File: src/rtl/axis_packet_arbiter_pkg.sv
// Shared helpers for the AXI-Stream packet arbiter.
//   arb_state_e : arbiter FSM encoding (IDLE / LOCKED)
//   log2        : ceiling log2 used to size port-index fields (minimum 1)
package axis_packet_arbiter_pkg;

  typedef enum logic {
    ST_IDLE   = 1'b0,
    ST_LOCKED = 1'b1
  } arb_state_e;

  function automatic int log2(input int value);
    int r;
    r = 0;
    for (int i = 0; i < 32; i++) begin
      if ((1 << r) < value) r = r + 1;
    end
    return (r < 1) ? 1 : r;
  endfunction

endpackage

File: src/rtl/axis_reg_slice.sv
// One-stage AXI-Stream register slice carrying encoded tkeep and the tuser
// routing fields.
//   clk_i / rst_i          : clock, asynchronous active-high reset
//   s_*_i / s_tready_o     : upstream beat and ready
//   m_*_o / m_tready_i     : registered downstream beat and ready
module axis_reg_slice #(
  parameter int C_DATA_W = 256,
  parameter int C_KEEP_W = 5,
  parameter int C_LEN_W  = 14,
  parameter int C_IN_W   = 3,
  parameter int C_OUT_W  = 8
) (
  input  logic                clk_i,
  input  logic                rst_i,
  input  logic                s_tvalid_i,
  output logic                s_tready_o,
  input  logic                s_tlast_i,
  input  logic [C_DATA_W-1:0] s_tdata_i,
  input  logic [C_KEEP_W-1:0] s_tkeep_enc_i,
  input  logic [C_LEN_W-1:0]  s_len_i,
  input  logic [C_IN_W-1:0]   s_in_port_i,
  input  logic [C_IN_W-1:0]   s_in_vport_i,
  input  logic [C_OUT_W-1:0]  s_out_port_i,
  input  logic [C_OUT_W-1:0]  s_out_vport_i,
  output logic                m_tvalid_o,
  input  logic                m_tready_i,
  output logic                m_tlast_o,
  output logic [C_DATA_W-1:0] m_tdata_o,
  output logic [C_KEEP_W-1:0] m_tkeep_enc_o,
  output logic [C_LEN_W-1:0]  m_len_o,
  output logic [C_IN_W-1:0]   m_in_port_o,
  output logic [C_IN_W-1:0]   m_in_vport_o,
  output logic [C_OUT_W-1:0]  m_out_port_o,
  output logic [C_OUT_W-1:0]  m_out_vport_o
);

  logic                tvalid_q, tlast_q;
  logic [C_DATA_W-1:0] tdata_q;
  logic [C_KEEP_W-1:0] tkeep_q;
  logic [C_LEN_W-1:0]  len_q;
  logic [C_IN_W-1:0]   in_port_q, in_vport_q;
  logic [C_OUT_W-1:0]  out_port_q, out_vport_q;
  logic                load;

  assign load       = !tvalid_q || m_tready_i;
  assign s_tready_o = load;

  always_ff @(posedge clk_i or posedge rst_i) begin
    if (rst_i) begin
      tvalid_q    <= 1'b0;
      tlast_q     <= 1'b0;
      tdata_q     <= '0;
      tkeep_q     <= '0;
      len_q       <= '0;
      in_port_q   <= '0;
      in_vport_q  <= '0;
      out_port_q  <= '0;
      out_vport_q <= '0;
    end else if (load) begin
      tvalid_q <= s_tvalid_i;
      // Payload only moves with a real beat so idle outputs stay quiet.
      if (s_tvalid_i) begin
        tlast_q     <= s_tlast_i;
        tdata_q     <= s_tdata_i;
        tkeep_q     <= s_tkeep_enc_i;
        len_q       <= s_len_i;
        in_port_q   <= s_in_port_i;
        in_vport_q  <= s_in_vport_i;
        out_port_q  <= s_out_port_i;
        out_vport_q <= s_out_vport_i;
      end
    end
  end

  assign m_tvalid_o    = tvalid_q;
  assign m_tlast_o     = tlast_q;
  assign m_tdata_o     = tdata_q;
  assign m_tkeep_enc_o = tkeep_q;
  assign m_len_o       = len_q;
  assign m_in_port_o   = in_port_q;
  assign m_in_vport_o  = in_vport_q;
  assign m_out_port_o  = out_port_q;
  assign m_out_vport_o = out_vport_q;

endmodule

File: src/rtl/axis_packet_arbiter.sv
// Round-robin AXI-Stream arbiter with packet-granular grants.
//   axi_aclk / axi_reset     : clock, asynchronous active-high reset
//   s_axis_*                 : C_NUM_PORTS slave streams, port i in slice i
//   m_axis_*                 : registered merged stream
//   grant_port               : currently / last granted port
//   busy                     : a packet is granted (state LOCKED)
module axis_packet_arbiter
  import axis_packet_arbiter_pkg::*;
#(
  parameter int C_NUM_PORTS           = 4,
  parameter int C_AXIS_DATA_WIDTH     = 256,
  parameter int C_TKEEP_ENC_WIDTH     = 5,
  parameter int C_PACKET_LENGTH_WIDTH = 14,
  parameter int C_INPORT_WIDTH        = 3,
  parameter int C_OUTPORT_WIDTH       = 8,
  parameter int C_GRANT_W             = log2(C_NUM_PORTS)
) (
  input  logic                                         axi_aclk,
  input  logic                                         axi_reset,
  input  logic [C_NUM_PORTS*C_AXIS_DATA_WIDTH-1:0]     s_axis_tdata,
  input  logic [C_NUM_PORTS*C_TKEEP_ENC_WIDTH-1:0]     s_axis_tkeep_enc,
  input  logic [C_NUM_PORTS*C_PACKET_LENGTH_WIDTH-1:0] s_axis_tuser_packet_length,
  input  logic [C_NUM_PORTS*C_INPORT_WIDTH-1:0]        s_axis_tuser_in_port,
  input  logic [C_NUM_PORTS*C_INPORT_WIDTH-1:0]        s_axis_tuser_in_vport,
  input  logic [C_NUM_PORTS*C_OUTPORT_WIDTH-1:0]       s_axis_tuser_out_port,
  input  logic [C_NUM_PORTS*C_OUTPORT_WIDTH-1:0]       s_axis_tuser_out_vport,
  input  logic [C_NUM_PORTS-1:0]                       s_axis_tvalid,
  input  logic [C_NUM_PORTS-1:0]                       s_axis_tlast,
  output logic [C_NUM_PORTS-1:0]                       s_axis_tready,
  output logic [C_AXIS_DATA_WIDTH-1:0]                 m_axis_tdata,
  output logic [C_TKEEP_ENC_WIDTH-1:0]                 m_axis_tkeep_enc,
  output logic [C_PACKET_LENGTH_WIDTH-1:0]             m_axis_tuser_packet_length,
  output logic [C_INPORT_WIDTH-1:0]                    m_axis_tuser_in_port,
  output logic [C_OUTPORT_WIDTH-1:0]                   m_axis_tuser_out_port,
  output logic [C_INPORT_WIDTH-1:0]                    m_axis_tuser_in_vport,
  output logic [C_OUTPORT_WIDTH-1:0]                   m_axis_tuser_out_vport,
  output logic                                         m_axis_tvalid,
  output logic                                         m_axis_tlast,
  input  logic                                         m_axis_tready,
  output logic [C_GRANT_W-1:0]                         grant_port,
  output logic                                         busy
);

  localparam logic [C_GRANT_W:0]   C_N_EXT    = (C_GRANT_W+1)'(C_NUM_PORTS);
  localparam logic [C_GRANT_W-1:0] C_LAST_RST = C_GRANT_W'(C_NUM_PORTS-1);

  arb_state_e                       state_q, state_d;
  logic [C_GRANT_W-1:0]             grant_q, grant_d;
  logic [C_GRANT_W-1:0]             last_grant_q, last_grant_d;
  logic [C_GRANT_W-1:0]             winner;
  logic [C_GRANT_W:0]               cand;
  logic                             winner_found;
  logic                             slice_ready;
  logic                             sel_valid, sel_last;
  logic [C_AXIS_DATA_WIDTH-1:0]     sel_data;
  logic [C_TKEEP_ENC_WIDTH-1:0]     sel_keep;
  logic [C_PACKET_LENGTH_WIDTH-1:0] sel_len;
  logic [C_INPORT_WIDTH-1:0]        sel_in_port, sel_in_vport;
  logic [C_OUTPORT_WIDTH-1:0]       sel_out_port, sel_out_vport;

  always_ff @(posedge axi_aclk or posedge axi_reset) begin
    if (axi_reset) begin
      state_q      <= ST_IDLE;
      grant_q      <= '0;
      last_grant_q <= C_LAST_RST;
    end else begin
      state_q      <= state_d;
      grant_q      <= grant_d;
      last_grant_q <= last_grant_d;
    end
  end

  // Round-robin search starting one past the last winner, wrapping at N.
  always_comb begin
    winner_found = 1'b0;
    winner       = last_grant_q;
    cand         = '0;
    for (int i = 1; i <= C_NUM_PORTS; i++) begin
      cand = {1'b0, last_grant_q} + (C_GRANT_W+1)'(i);
      if (cand >= C_N_EXT) cand = cand - C_N_EXT;
      if (!winner_found && s_axis_tvalid[cand[C_GRANT_W-1:0]]) begin
        winner_found = 1'b1;
        winner       = cand[C_GRANT_W-1:0];
      end
    end
  end

  always_comb begin
    sel_valid     = 1'b0;
    sel_last      = 1'b0;
    sel_data      = '0;
    sel_keep      = '0;
    sel_len       = '0;
    sel_in_port   = '0;
    sel_in_vport  = '0;
    sel_out_port  = '0;
    sel_out_vport = '0;
    s_axis_tready = '0;
    for (int p = 0; p < C_NUM_PORTS; p++) begin
      if (grant_q == C_GRANT_W'(p)) begin
        sel_valid     = s_axis_tvalid[p];
        sel_last      = s_axis_tlast[p];
        sel_data      = s_axis_tdata[p*C_AXIS_DATA_WIDTH +: C_AXIS_DATA_WIDTH];
        sel_keep      = s_axis_tkeep_enc[p*C_TKEEP_ENC_WIDTH +: C_TKEEP_ENC_WIDTH];
        sel_len       = s_axis_tuser_packet_length[p*C_PACKET_LENGTH_WIDTH +: C_PACKET_LENGTH_WIDTH];
        sel_in_port   = s_axis_tuser_in_port[p*C_INPORT_WIDTH +: C_INPORT_WIDTH];
        sel_in_vport  = s_axis_tuser_in_vport[p*C_INPORT_WIDTH +: C_INPORT_WIDTH];
        sel_out_port  = s_axis_tuser_out_port[p*C_OUTPORT_WIDTH +: C_OUTPORT_WIDTH];
        sel_out_vport = s_axis_tuser_out_vport[p*C_OUTPORT_WIDTH +: C_OUTPORT_WIDTH];
        s_axis_tready[p] = (state_q == ST_LOCKED) && slice_ready;
      end
    end
  end

  always_comb begin
    state_d      = state_q;
    grant_d      = grant_q;
    last_grant_d = last_grant_q;
    case (state_q)
      ST_IDLE: begin
        if (winner_found) begin
          state_d      = ST_LOCKED;
          grant_d      = winner;
          last_grant_d = winner;
        end
      end
      ST_LOCKED: begin
        // No timeout: a stalled granted port keeps the grant.
        if (sel_valid && slice_ready && sel_last) state_d = ST_IDLE;
      end
      default: state_d = ST_IDLE;
    endcase
  end

  axis_reg_slice #(
    .C_DATA_W (C_AXIS_DATA_WIDTH),
    .C_KEEP_W (C_TKEEP_ENC_WIDTH),
    .C_LEN_W  (C_PACKET_LENGTH_WIDTH),
    .C_IN_W   (C_INPORT_WIDTH),
    .C_OUT_W  (C_OUTPORT_WIDTH)
  ) u_out_slice (
    .clk_i         (axi_aclk),
    .rst_i         (axi_reset),
    .s_tvalid_i    ((state_q == ST_LOCKED) && sel_valid),
    .s_tready_o    (slice_ready),
    .s_tlast_i     (sel_last),
    .s_tdata_i     (sel_data),
    .s_tkeep_enc_i (sel_keep),
    .s_len_i       (sel_len),
    .s_in_port_i   (sel_in_port),
    .s_in_vport_i  (sel_in_vport),
    .s_out_port_i  (sel_out_port),
    .s_out_vport_i (sel_out_vport),
    .m_tvalid_o    (m_axis_tvalid),
    .m_tready_i    (m_axis_tready),
    .m_tlast_o     (m_axis_tlast),
    .m_tdata_o     (m_axis_tdata),
    .m_tkeep_enc_o (m_axis_tkeep_enc),
    .m_len_o       (m_axis_tuser_packet_length),
    .m_in_port_o   (m_axis_tuser_in_port),
    .m_in_vport_o  (m_axis_tuser_in_vport),
    .m_out_port_o  (m_axis_tuser_out_port),
    .m_out_vport_o (m_axis_tuser_out_vport)
  );

  assign grant_port = grant_q;
  assign busy       = (state_q == ST_LOCKED);

endmodule

File: config.mk
export PLATFORM = ihp-sg13g2
export DESIGN_NAME = axis_packet_arbiter
export DESIGN_NICKNAME = d
export VERILOG_FILES = /design/src/rtl/axis_packet_arbiter_pkg.sv /design/src/rtl/axis_reg_slice.sv /design/src/rtl/axis_packet_arbiter.sv
export SDC_FILE = /design/constraint.sdc
export NUM_CORES = 1
export LEC_CHECK = 0
export BUFFER_PORTS_ARGS = -buffer_cell sg13g2_buf_2
export CORE_AREA = 18 18 501 504
export CTS_BUF_LIST = sg13g2_buf_8 sg13g2_buf_16
export CTS_CLUSTER_DIAMETER = 80
export CTS_CLUSTER_SIZE = 6
export DETAILED_ROUTE_END_ITERATION = 12
export DIE_AREA = 0 0 519 522
export PLACE_DENSITY = 0.34
export SLEW_MARGIN = 20
export SYNTH_ARGS = -nofsm -noshare
export SYNTH_HDL_FRONTEND = slang
export SYNTH_SLANG_ARGS = --single-unit
File: constraint.sdc
create_clock -name axi_aclk -period 9.3 [get_ports axi_aclk]
set_clock_uncertainty 0.05 [all_clocks]
set_input_delay 0.93 -clock axi_aclk [delete_from_list [all_inputs] [get_ports axi_aclk]]
set_output_delay 0.93 -clock axi_aclk [all_outputs]
set_load 0.02 [all_outputs]
File: ihp-sg13g2_excerpts/config.mk
# Excerpt of ihp-sg13g2/config.mk
# The design's config.mk overrides what is set with ?=.
export DONT_USE_CELLS += \
sg13g2_lgcp_1 \
sg13g2_sighold \
sg13g2_slgcp_1 \
sg13g2_dfrbp_2
export IO_PLACER_V ?= Metal2
export IO_PLACER_H ?= Metal3
export CORE_MARGIN ?= 17.5
export PLACE_DENSITY ?= 0.65
export MIN_ROUTING_LAYER    ?= Metal2
export MAX_ROUTING_LAYER    ?= Metal5
File: ihp-sg13g2_excerpts/tech.lef
# Excerpt of ihp-sg13g2/lef/sg13g2_tech.lef
LAYER Metal2
  TYPE ROUTING ;
  DIRECTION VERTICAL ;
  PITCH 0.48 ;
  WIDTH 0.20 ;
END Metal2
LAYER Metal3
  TYPE ROUTING ;
  DIRECTION HORIZONTAL ;
  PITCH 0.42 ;
  WIDTH 0.20 ;
END Metal3
LAYER Metal4
  TYPE ROUTING ;
  DIRECTION VERTICAL ;
  PITCH 0.48 ;
  WIDTH 0.20 ;
END Metal4
LAYER Metal5
  TYPE ROUTING ;
  DIRECTION HORIZONTAL ;
  PITCH 0.42 ;
  WIDTH 0.20 ;
END Metal5
# Excerpt of ihp-sg13g2/lef/sg13g2_stdcell.lef
SITE CoreSite
  CLASS CORE ;
  SIZE 0.48 BY 3.78 ;
END CoreSite
File: ihp-sg13g2_excerpts/setRC.tcl
# Excerpt of ihp-sg13g2/setRC.tcl
# Resistance in kohm and capacitance in pF, per um of wire. Final timing uses extracted values instead.
set_layer_rc -layer Metal2 -resistance 2.53519E-03 -capacitance 1.69121E-04
set_layer_rc -layer Metal3 -resistance 1.54329E-03 -capacitance 1.82832E-04
set_layer_rc -layer Metal4 -resistance 6.31424E-04 -capacitance 1.66454E-04
set_layer_rc -layer Metal5 -resistance 6.84051E-04 -capacitance 8.57431E-05
set_wire_rc -signal -resistance 2.07259E-03 -capacitance 1.73072E-04
set_wire_rc -clock -resistance 2.48603E-03 -capacitance 1.44812E-04
File: ihp-sg13g2_excerpts/cells.lib
/* Parts of the Liberty data used for synthesis and timing (excerpt, values as in the source). It
   holds, for a selection of cell families, the type with the most total area after synthesis. Some
   cells of the worst setup path after synthesis are included. Delay tables are given for some arcs
   of that path. Other cells, attributes and tables are omitted. */
/* ihp-sg13g2/lib/sg13g2_stdcell_typ_1p20V_25C.lib */
library (sg13g2_stdcell_typ_1p20V_25C) {
  delay_model : table_lookup;
  capacitive_load_unit (1,pf);
  leakage_power_unit : "1pW";
  time_unit : "1ns";
  voltage_unit : "1V";
  nom_temperature : 25;
  nom_voltage : 1.2;
  operating_conditions (sg13g2_stdcell_typ_1p20V_25C) {
    process : 1;
    temperature : 25;
    voltage : 1.2;
  }
  lu_table_template (TIMING_DELAY_7x7ds1) {
    variable_1 : input_net_transition;
    variable_2 : total_output_net_capacitance;
  }
  cell (sg13g2_a22oi_1) {
    area : 10.8486;
    cell_leakage_power : 138.865;
    pin (Y) {
      direction : "output";
      function : "!((A1*A2)+(B1*B2))";
    }
    pin (A1) {
      direction : "input";
      capacitance : 0.00310361;
    }
    pin (A2) {
      direction : "input";
      capacitance : 0.00309569;
    }
    pin (B1) {
      direction : "input";
      capacitance : 0.00303787;
    }
    pin (B2) {
      direction : "input";
      capacitance : 0.00301539;
    }
  }
  cell (sg13g2_and2_1) {
    area : 9.072;
    cell_leakage_power : 137.61;
    pin (X) {
      direction : "output";
      function : "(A*B)";
    }
    pin (A) {
      direction : "input";
      capacitance : 0.00254256;
    }
    pin (B) {
      direction : "input";
      capacitance : 0.00253612;
    }
  }
  cell (sg13g2_buf_16) {
    area : 45.36;
    cell_leakage_power : 1385.39;
    pin (X) {
      direction : "output";
      function : "A";
    }
    pin (A) {
      direction : "input";
      capacitance : 0.0170499;
    }
  }
  cell (sg13g2_buf_2) {
    area : 9.072;
    pin (X) {
      direction : "output";
      function : "A";
      timing () {
        related_pin : "A";
        timing_sense : positive_unate;
        timing_type : combinational;
        cell_fall (TIMING_DELAY_7x7ds1) {
          index_1 ("0.0186, 0.0966, 0.174, 0.3294, 0.6408, 1.263, 2.5074");
          index_2 ("0.001, 0.0468, 0.078, 0.1296, 0.216, 0.36, 0.6");
          values ( \
            "0.0610477, 0.122568, 0.157706, 0.215185, 0.311077, 0.470558, 0.736255", \
            "0.0973287, 0.160149, 0.195372, 0.252816, 0.348678, 0.508213, 0.773823", \
            "0.121182, 0.185907, 0.221283, 0.278717, 0.374545, 0.533945, 0.799671", \
            "0.154834, 0.224317, 0.259635, 0.317004, 0.4127, 0.572011, 0.837483", \
            "0.200369, 0.278554, 0.314848, 0.371552, 0.466412, 0.625818, 0.890958", \
            "0.25536, 0.348347, 0.386094, 0.442896, 0.537948, 0.696205, 0.961124", \
            "0.323575, 0.436744, 0.478766, 0.539276, 0.635419, 0.794093, 1.05872" \
          );
        }
      }
    }
    pin (A) {
      direction : "input";
      capacitance : 0.00261926;
    }
  }
  cell (sg13g2_dfrbpq_1) {
    area : 48.9888;
    cell_leakage_power : 510.516;
    pin (Q) {
      direction : "output";
      function : "IQ";
    }
    pin (CLK) {
      direction : "input";
      capacitance : 0.00276968;
    }
    pin (D) {
      direction : "input";
      capacitance : 0.00141962;
    }
    pin (RESET_B) {
      direction : "input";
      capacitance : 0.00508666;
    }
    ff (IQ,IQN) {
      clear : "RESET_B'";
      clocked_on : "CLK";
      next_state : "D";
    }
  }
  cell (sg13g2_mux4_1) {
    area : 38.1024;
    cell_leakage_power : 464.975;
    pin (X) {
      direction : "output";
      function : "(A0*(!S0*!S1))+(A1*(S0*!S1))+(A2*(!S0*S1))+(A3*(S0*S1))";
    }
    pin (A0) {
      direction : "input";
      capacitance : 0.0027824;
    }
    pin (A1) {
      direction : "input";
      capacitance : 0.00275974;
    }
    pin (A2) {
      direction : "input";
      capacitance : 0.00278105;
    }
    pin (A3) {
      direction : "input";
      capacitance : 0.00284281;
    }
    pin (S0) {
      direction : "input";
      capacitance : 0.00824878;
    }
    pin (S1) {
      direction : "input";
      capacitance : 0.00501805;
    }
  }
  cell (sg13g2_nor2b_1) {
    area : 9.072;
    pin (Y) {
      direction : "output";
      function : "!(A+!B_N)";
      timing () {
        related_pin : "B_N";
        timing_sense : positive_unate;
        timing_type : combinational;
        cell_rise (TIMING_DELAY_7x7ds1) {
          index_1 ("0.0186, 0.0966, 0.174, 0.3294, 0.6408, 1.263, 2.5074");
          index_2 ("0.001, 0.0234, 0.039, 0.0648, 0.108, 0.18, 0.3");
          values ( \
            "0.0718906, 0.203199, 0.292994, 0.441362, 0.689935, 1.10338, 1.79305", \
            "0.105429, 0.236985, 0.327056, 0.475574, 0.724119, 1.13847, 1.82787", \
            "0.126989, 0.258726, 0.348764, 0.49739, 0.746092, 1.15988, 1.85035", \
            "0.15766, 0.290193, 0.380441, 0.529099, 0.777586, 1.19165, 1.88131", \
            "0.199678, 0.335331, 0.425212, 0.574097, 0.822785, 1.23694, 1.92687", \
            "0.257633, 0.399417, 0.489182, 0.638048, 0.887326, 1.3009, 1.99071", \
            "0.33249, 0.488753, 0.578974, 0.728364, 0.977157, 1.39116, 2.08124" \
          );
        }
      }
    }
    pin (A) {
      direction : "input";
      capacitance : 0.00292348;
    }
    pin (B_N) {
      direction : "input";
      capacitance : 0.00226593;
    }
  }
  cell (sg13g2_nor2b_2) {
    area : 12.7008;
    pin (Y) {
      direction : "output";
      function : "!(A+!B_N)";
      timing () {
        related_pin : "A";
        timing_sense : negative_unate;
        timing_type : combinational;
        cell_fall (TIMING_DELAY_7x7ds1) {
          index_1 ("0.0186, 0.0966, 0.174, 0.3294, 0.6408, 1.263, 2.5074");
          index_2 ("0.001, 0.0468, 0.078, 0.1296, 0.216, 0.36, 0.6");
          values ( \
            "0.0200522, 0.0762119, 0.112291, 0.171912, 0.271965, 0.438044, 0.715133", \
            "0.0392955, 0.122412, 0.161426, 0.222074, 0.321781, 0.488043, 0.765435", \
            "0.0494213, 0.157155, 0.202748, 0.268606, 0.370846, 0.537196, 0.814311", \
            "0.06187, 0.209249, 0.267419, 0.347226, 0.46118, 0.633665, 0.911071", \
            "0.0779327, 0.285803, 0.365152, 0.469308, 0.611523, 0.81034, 1.10478", \
            "0.0969394, 0.391791, 0.504998, 0.648573, 0.839886, 1.09313, 1.44283", \
            "0.116019, 0.526807, 0.692118, 0.90115, 1.1668, 1.51546, 1.96978" \
          );
        }
      }
    }
    pin (A) {
      direction : "input";
      capacitance : 0.00567165;
    }
    pin (B_N) {
      direction : "input";
      capacitance : 0.00268047;
    }
  }
}
# == Cells and area after synthesis, for the excerpt's cell types ==
# synth_cells_by_type
lib_cell,count,total_area_um2
dfrbpq_1,304,14892.6
mux4_1,299,11392.6
buf_16,20,907.2
buf_2,17,154.2
and2_1,5,45.4
a22oi_1,4,43.4
nor2b_1,4,36.3
nor2b_2,1,12.7
other types (15),399,6662.5
total,1053,34146.9

# == Worst setup path after synthesis, arc by arc ==
# Ideal clock, no wire load.
# synth_path_start
kind,input to output
port_arrival_ns,0.9300
# synth_arcs
lib_cell,arc,edge_in_out,input_transition_ns,load_cap_pF,arc_delay_ns
nor2b_2,A->Y,rise->fall,0.0000,0.0026,0.0172
buf_2,A->X,fall->fall,0.0236,0.0142,0.0811
nor3_1,C->Y,fall->rise,0.0350,0.0049,0.0952
nor2b_1,B_N->Y,rise->rise,0.1023,0.0200,0.2186
# synth_path_end
t_arrival_ns,1.3421
required_ns,8.3200
slack_ns,6.9779

==> results by group <==
Status
  – Status: finished with violations
  – Failing checks: max-fanout violations

Timing
  – Actual slew at the worst max-slew pin: 518 ps
  – Final hold viol count: 0
  – Setup-failing EPs final: 0
  – Worst slew margin: 79.3%
  – Fin crit share: 40.5%
  – Max-fanout violation count: 1
  – Post-layout min period: 3760 ps
  – Setup TNS Final: 0 ps
  – Fmax: 266 MHz
  – RSZ-0062 raised after global routing: no
  – Slew Viols, Final: 0
  – Final worst slack: 5540 ps

Worst hold path
  – Worst Hold Path EP: u_out_slice.m_tdata_o[106]
  – Hold Path Stages: 1
  – HP Start: u_out_slice.m_tdata_o[106]
  – HP Class: reg -> reg

CTS
  – Clock sinks: 304
  – Resized Gates After CTS: 0
  – Post-CTS setup buffer count: 0
  – Htree depth: 4
  – Cts bufs inserted: 75
  – CTS tree: built
  – Worst-path clk slew: 20 ps
  – CTS root buf: buf_16
  – Clock latency on the worst-skew pair: 330 ps
  – Hold_buf cts: 0
  – Clock Path Buffers: 3

Die
  – DIE AREA: 271000 sq um
  – Die height: 522 um
  – Tap cells: 0
  – CORE AREA: 233000 sq um
  – Io pins: 1505
  – Die width: 519 um
  – # rows: 128
  – Initial Util: 14.6%

GRT
  – Overflow after GRT: 0
  – Global Route Usage Sum: 9.70%
  – Vias in the first global route: 19900
  – Largest net degree at the start of global routing: 17
  – Initial antenna violation count: 56
  – First-pass GRT wire length: 261000 um

Place
  – Dpl ws: 5380 ps
  – HPWL Detailed: 191000 um
  – GPL Wtd Cong: 0.705
  – Port buffer count: 1504

Layout
  – Final nets: 3920
  – Syn-to-layout area delta: 49.4%
  – Final core utilization: 21.9%
  – Fraction of layout cells with a size suffix above 1: 58.4%

Worst setup path
  – Slowest cell on crit path: buf_1
  – Arr. time, crit path: 3930 ps
  – Startpoint class of the critical path: flop
  – Reg2Reg Setup Slack: 5540 ps
  – Worst Reg-to-Reg Cells: 11
  – Crit-path most repeated cell: buf_1
  – Worst stage delay on the critical path: 400 ps
  – Reg-to-reg critical path endpoint: u_out_slice.m_tdata_o[146]
  – Worst R2R Start: grant_port[0]
  – CP Cell Sequence: buf_1, buf_1, buf_1, buf_1, buf_1, buf_1, buf_1, buf_1, buf_1, mux4_1, mux2_1
  – Worst Path Required: 9460 ps
  – CP endpoint kind: flop
  – Critical path class: reg -> reg
  – Worst-path fanout max: 8

Routing
  – Residual DRC count: 0
  – DRT Pass-1 Iters: 4
  – WL final: 210000 um
  – Vias per cell: 6.29
  – DR iter-0 viols: 919
  – Vias: 17200
  – Routed wire length per instance: 76.7 um
  – Antenna Violating Nets Remaining: 0

Synthesis
  – Dominant cell type by area after synthesis: dfrbpq_1
  – Synth top area cells: dfrbpq_1, mux4_1, mux2_1
  – Post-Syn Area: 34100 sq um
  – Top-count cell post-synth: dfrbpq_1
  – Post-Syn Instances: 1053
  – Synth top area share: 43.6%
  – Unique masters post-synth: 23
  – Mean Syn Cell Area: 32.4 sq um
  – Syn_nets: 2252
  – Top post-synthesis cells by count: dfrbpq_1, mux2_1, mux4_1
  – Synth warn: 1
  – Sequential fraction of the synthesis area: 43.6%
  – Top FF cell, synth: dfrbpq_1
  – Seq cells post-synth: 304

Power
  – Worst vdd ir: 2110 uV
  – Static leakage power: 11800 nW
  – Pwr/cell area: 180 nW/um^2
  – Tot Pwr: 9.19 mW

Run
  – Max-cap violations: 0
-- registers in the layout, summed over array words and instances, names as in the netlist --
signal and flops:
u_out_slice.m_out_vport_o 8, u_out_slice.m_tkeep_enc_o 5, u_out_slice.m_tlast_o 1, busy 1, u_out_slice.m_in_vport_o 3, u_out_slice.m_len_o 14, u_out_slice.m_out_port_o 8, u_out_slice.m_tdata_o 256
grant_port 2, last_grant_q 2, u_out_slice.m_tvalid_o 1, u_out_slice.m_in_port_o 3
-- kinds of logic (layout without fill, tap and decap cells) --
| logic type | count (synthesis) | after routing | synth area share [%] |
|---|---|---|---|
| other cells | 0 | 1 | 0 |
| mux | 598 | 598 | 49.3 |
| flops | 304 | 304 | 43.6 |
| simple gates | 24 | 24 | 0.654 |
| buf+inv | 118 | 1805 | 6.21 |
| compound gates | 9 | 9 | 0.271 |
-- per-stage QoR --
stage | std cells | instance area (sq um) | hold slack (ps)
after detailed placement | 2644 | 47100 | 259
final | 2741 | 51000 | 262
after global routing | 2740 | 51000 | 272
after CTS | 2740 | 51000 | 266
after global placement | 2644 | 47100 | 258
after floorplan | 1053 | 34100 | 311
-- worst max-delay path: cells and delay by family (launching register included) --
| kind | cells | cell delay [ps] |
|---|---|---|
| multiplexers | 2 | 400 |
| flip-flops | 1 | 240 |
| buffers and inverters | 9 | 2920 |
-- power breakdown --
| part | switching [mW] | internal, mW |
|---|---|---|
| logic | 1.95 | 2.36 |
| clock network | 0.557 | 1.30 |
| registers | 0.265 | 2.74 |
-- cells in the final DEF, fill, tap and decap left out, drive strengths merged, types with 2 or more instances in the layout --
| cell type | count |
|---|---|
| o21ai | 3 |
| nor3 | 3 |
| inv | 19 |
| mux2 | 299 |
| mux4 | 299 |
| nor2 | 4 |
| nand2 | 2 |
| and2 | 5 |
| a22oi | 4 |
| buf | 1786 |
| or2 | 2 |
| nor2b | 5 |
| dfrbpq | 304 |
-- layer usage --
metal / global-route usage, % / vias to the layer above / part of all wire, % / wire, um
Metal5: 0 / - / 0.44 / 916
Metal1: - / 8277 / - / -
Metal2: 19.1 / 8539 / 43 / 91100
Metal4: 0.131 / 108 / 0.95 / 2000
Metal3: 19.4 / 324 / 55 / 116000
-- worst max-delay path by stage --
stage,from,to,cells past startpoint
after floorplan,axi_reset,busy,1
after global placement,grant_port[0],u_out_slice.m_tdata_o[149],11
after detailed placement,grant_port[0],u_out_slice.m_tdata_o[146],11
after CTS,grant_port[0],u_out_slice.m_tdata_o[163],11
after global routing,grant_port[0],u_out_slice.m_tdata_o[149],11
final,grant_port[0],u_out_slice.m_tdata_o[146],11
-- final cells by class --
type | count | area, sq um
antenna | 1 | 5.44
clock buffer | 84 | 3770
clock inverter | 12 | 103
fill | 16300 | 182000
inverter | 7 | 38.1
multi-input combinational | 631 | 17100
sequential | 304 | 14900
timing repair buffer | 1702 | 15100
No activity file was read; power rests on OpenSTA's default activity.
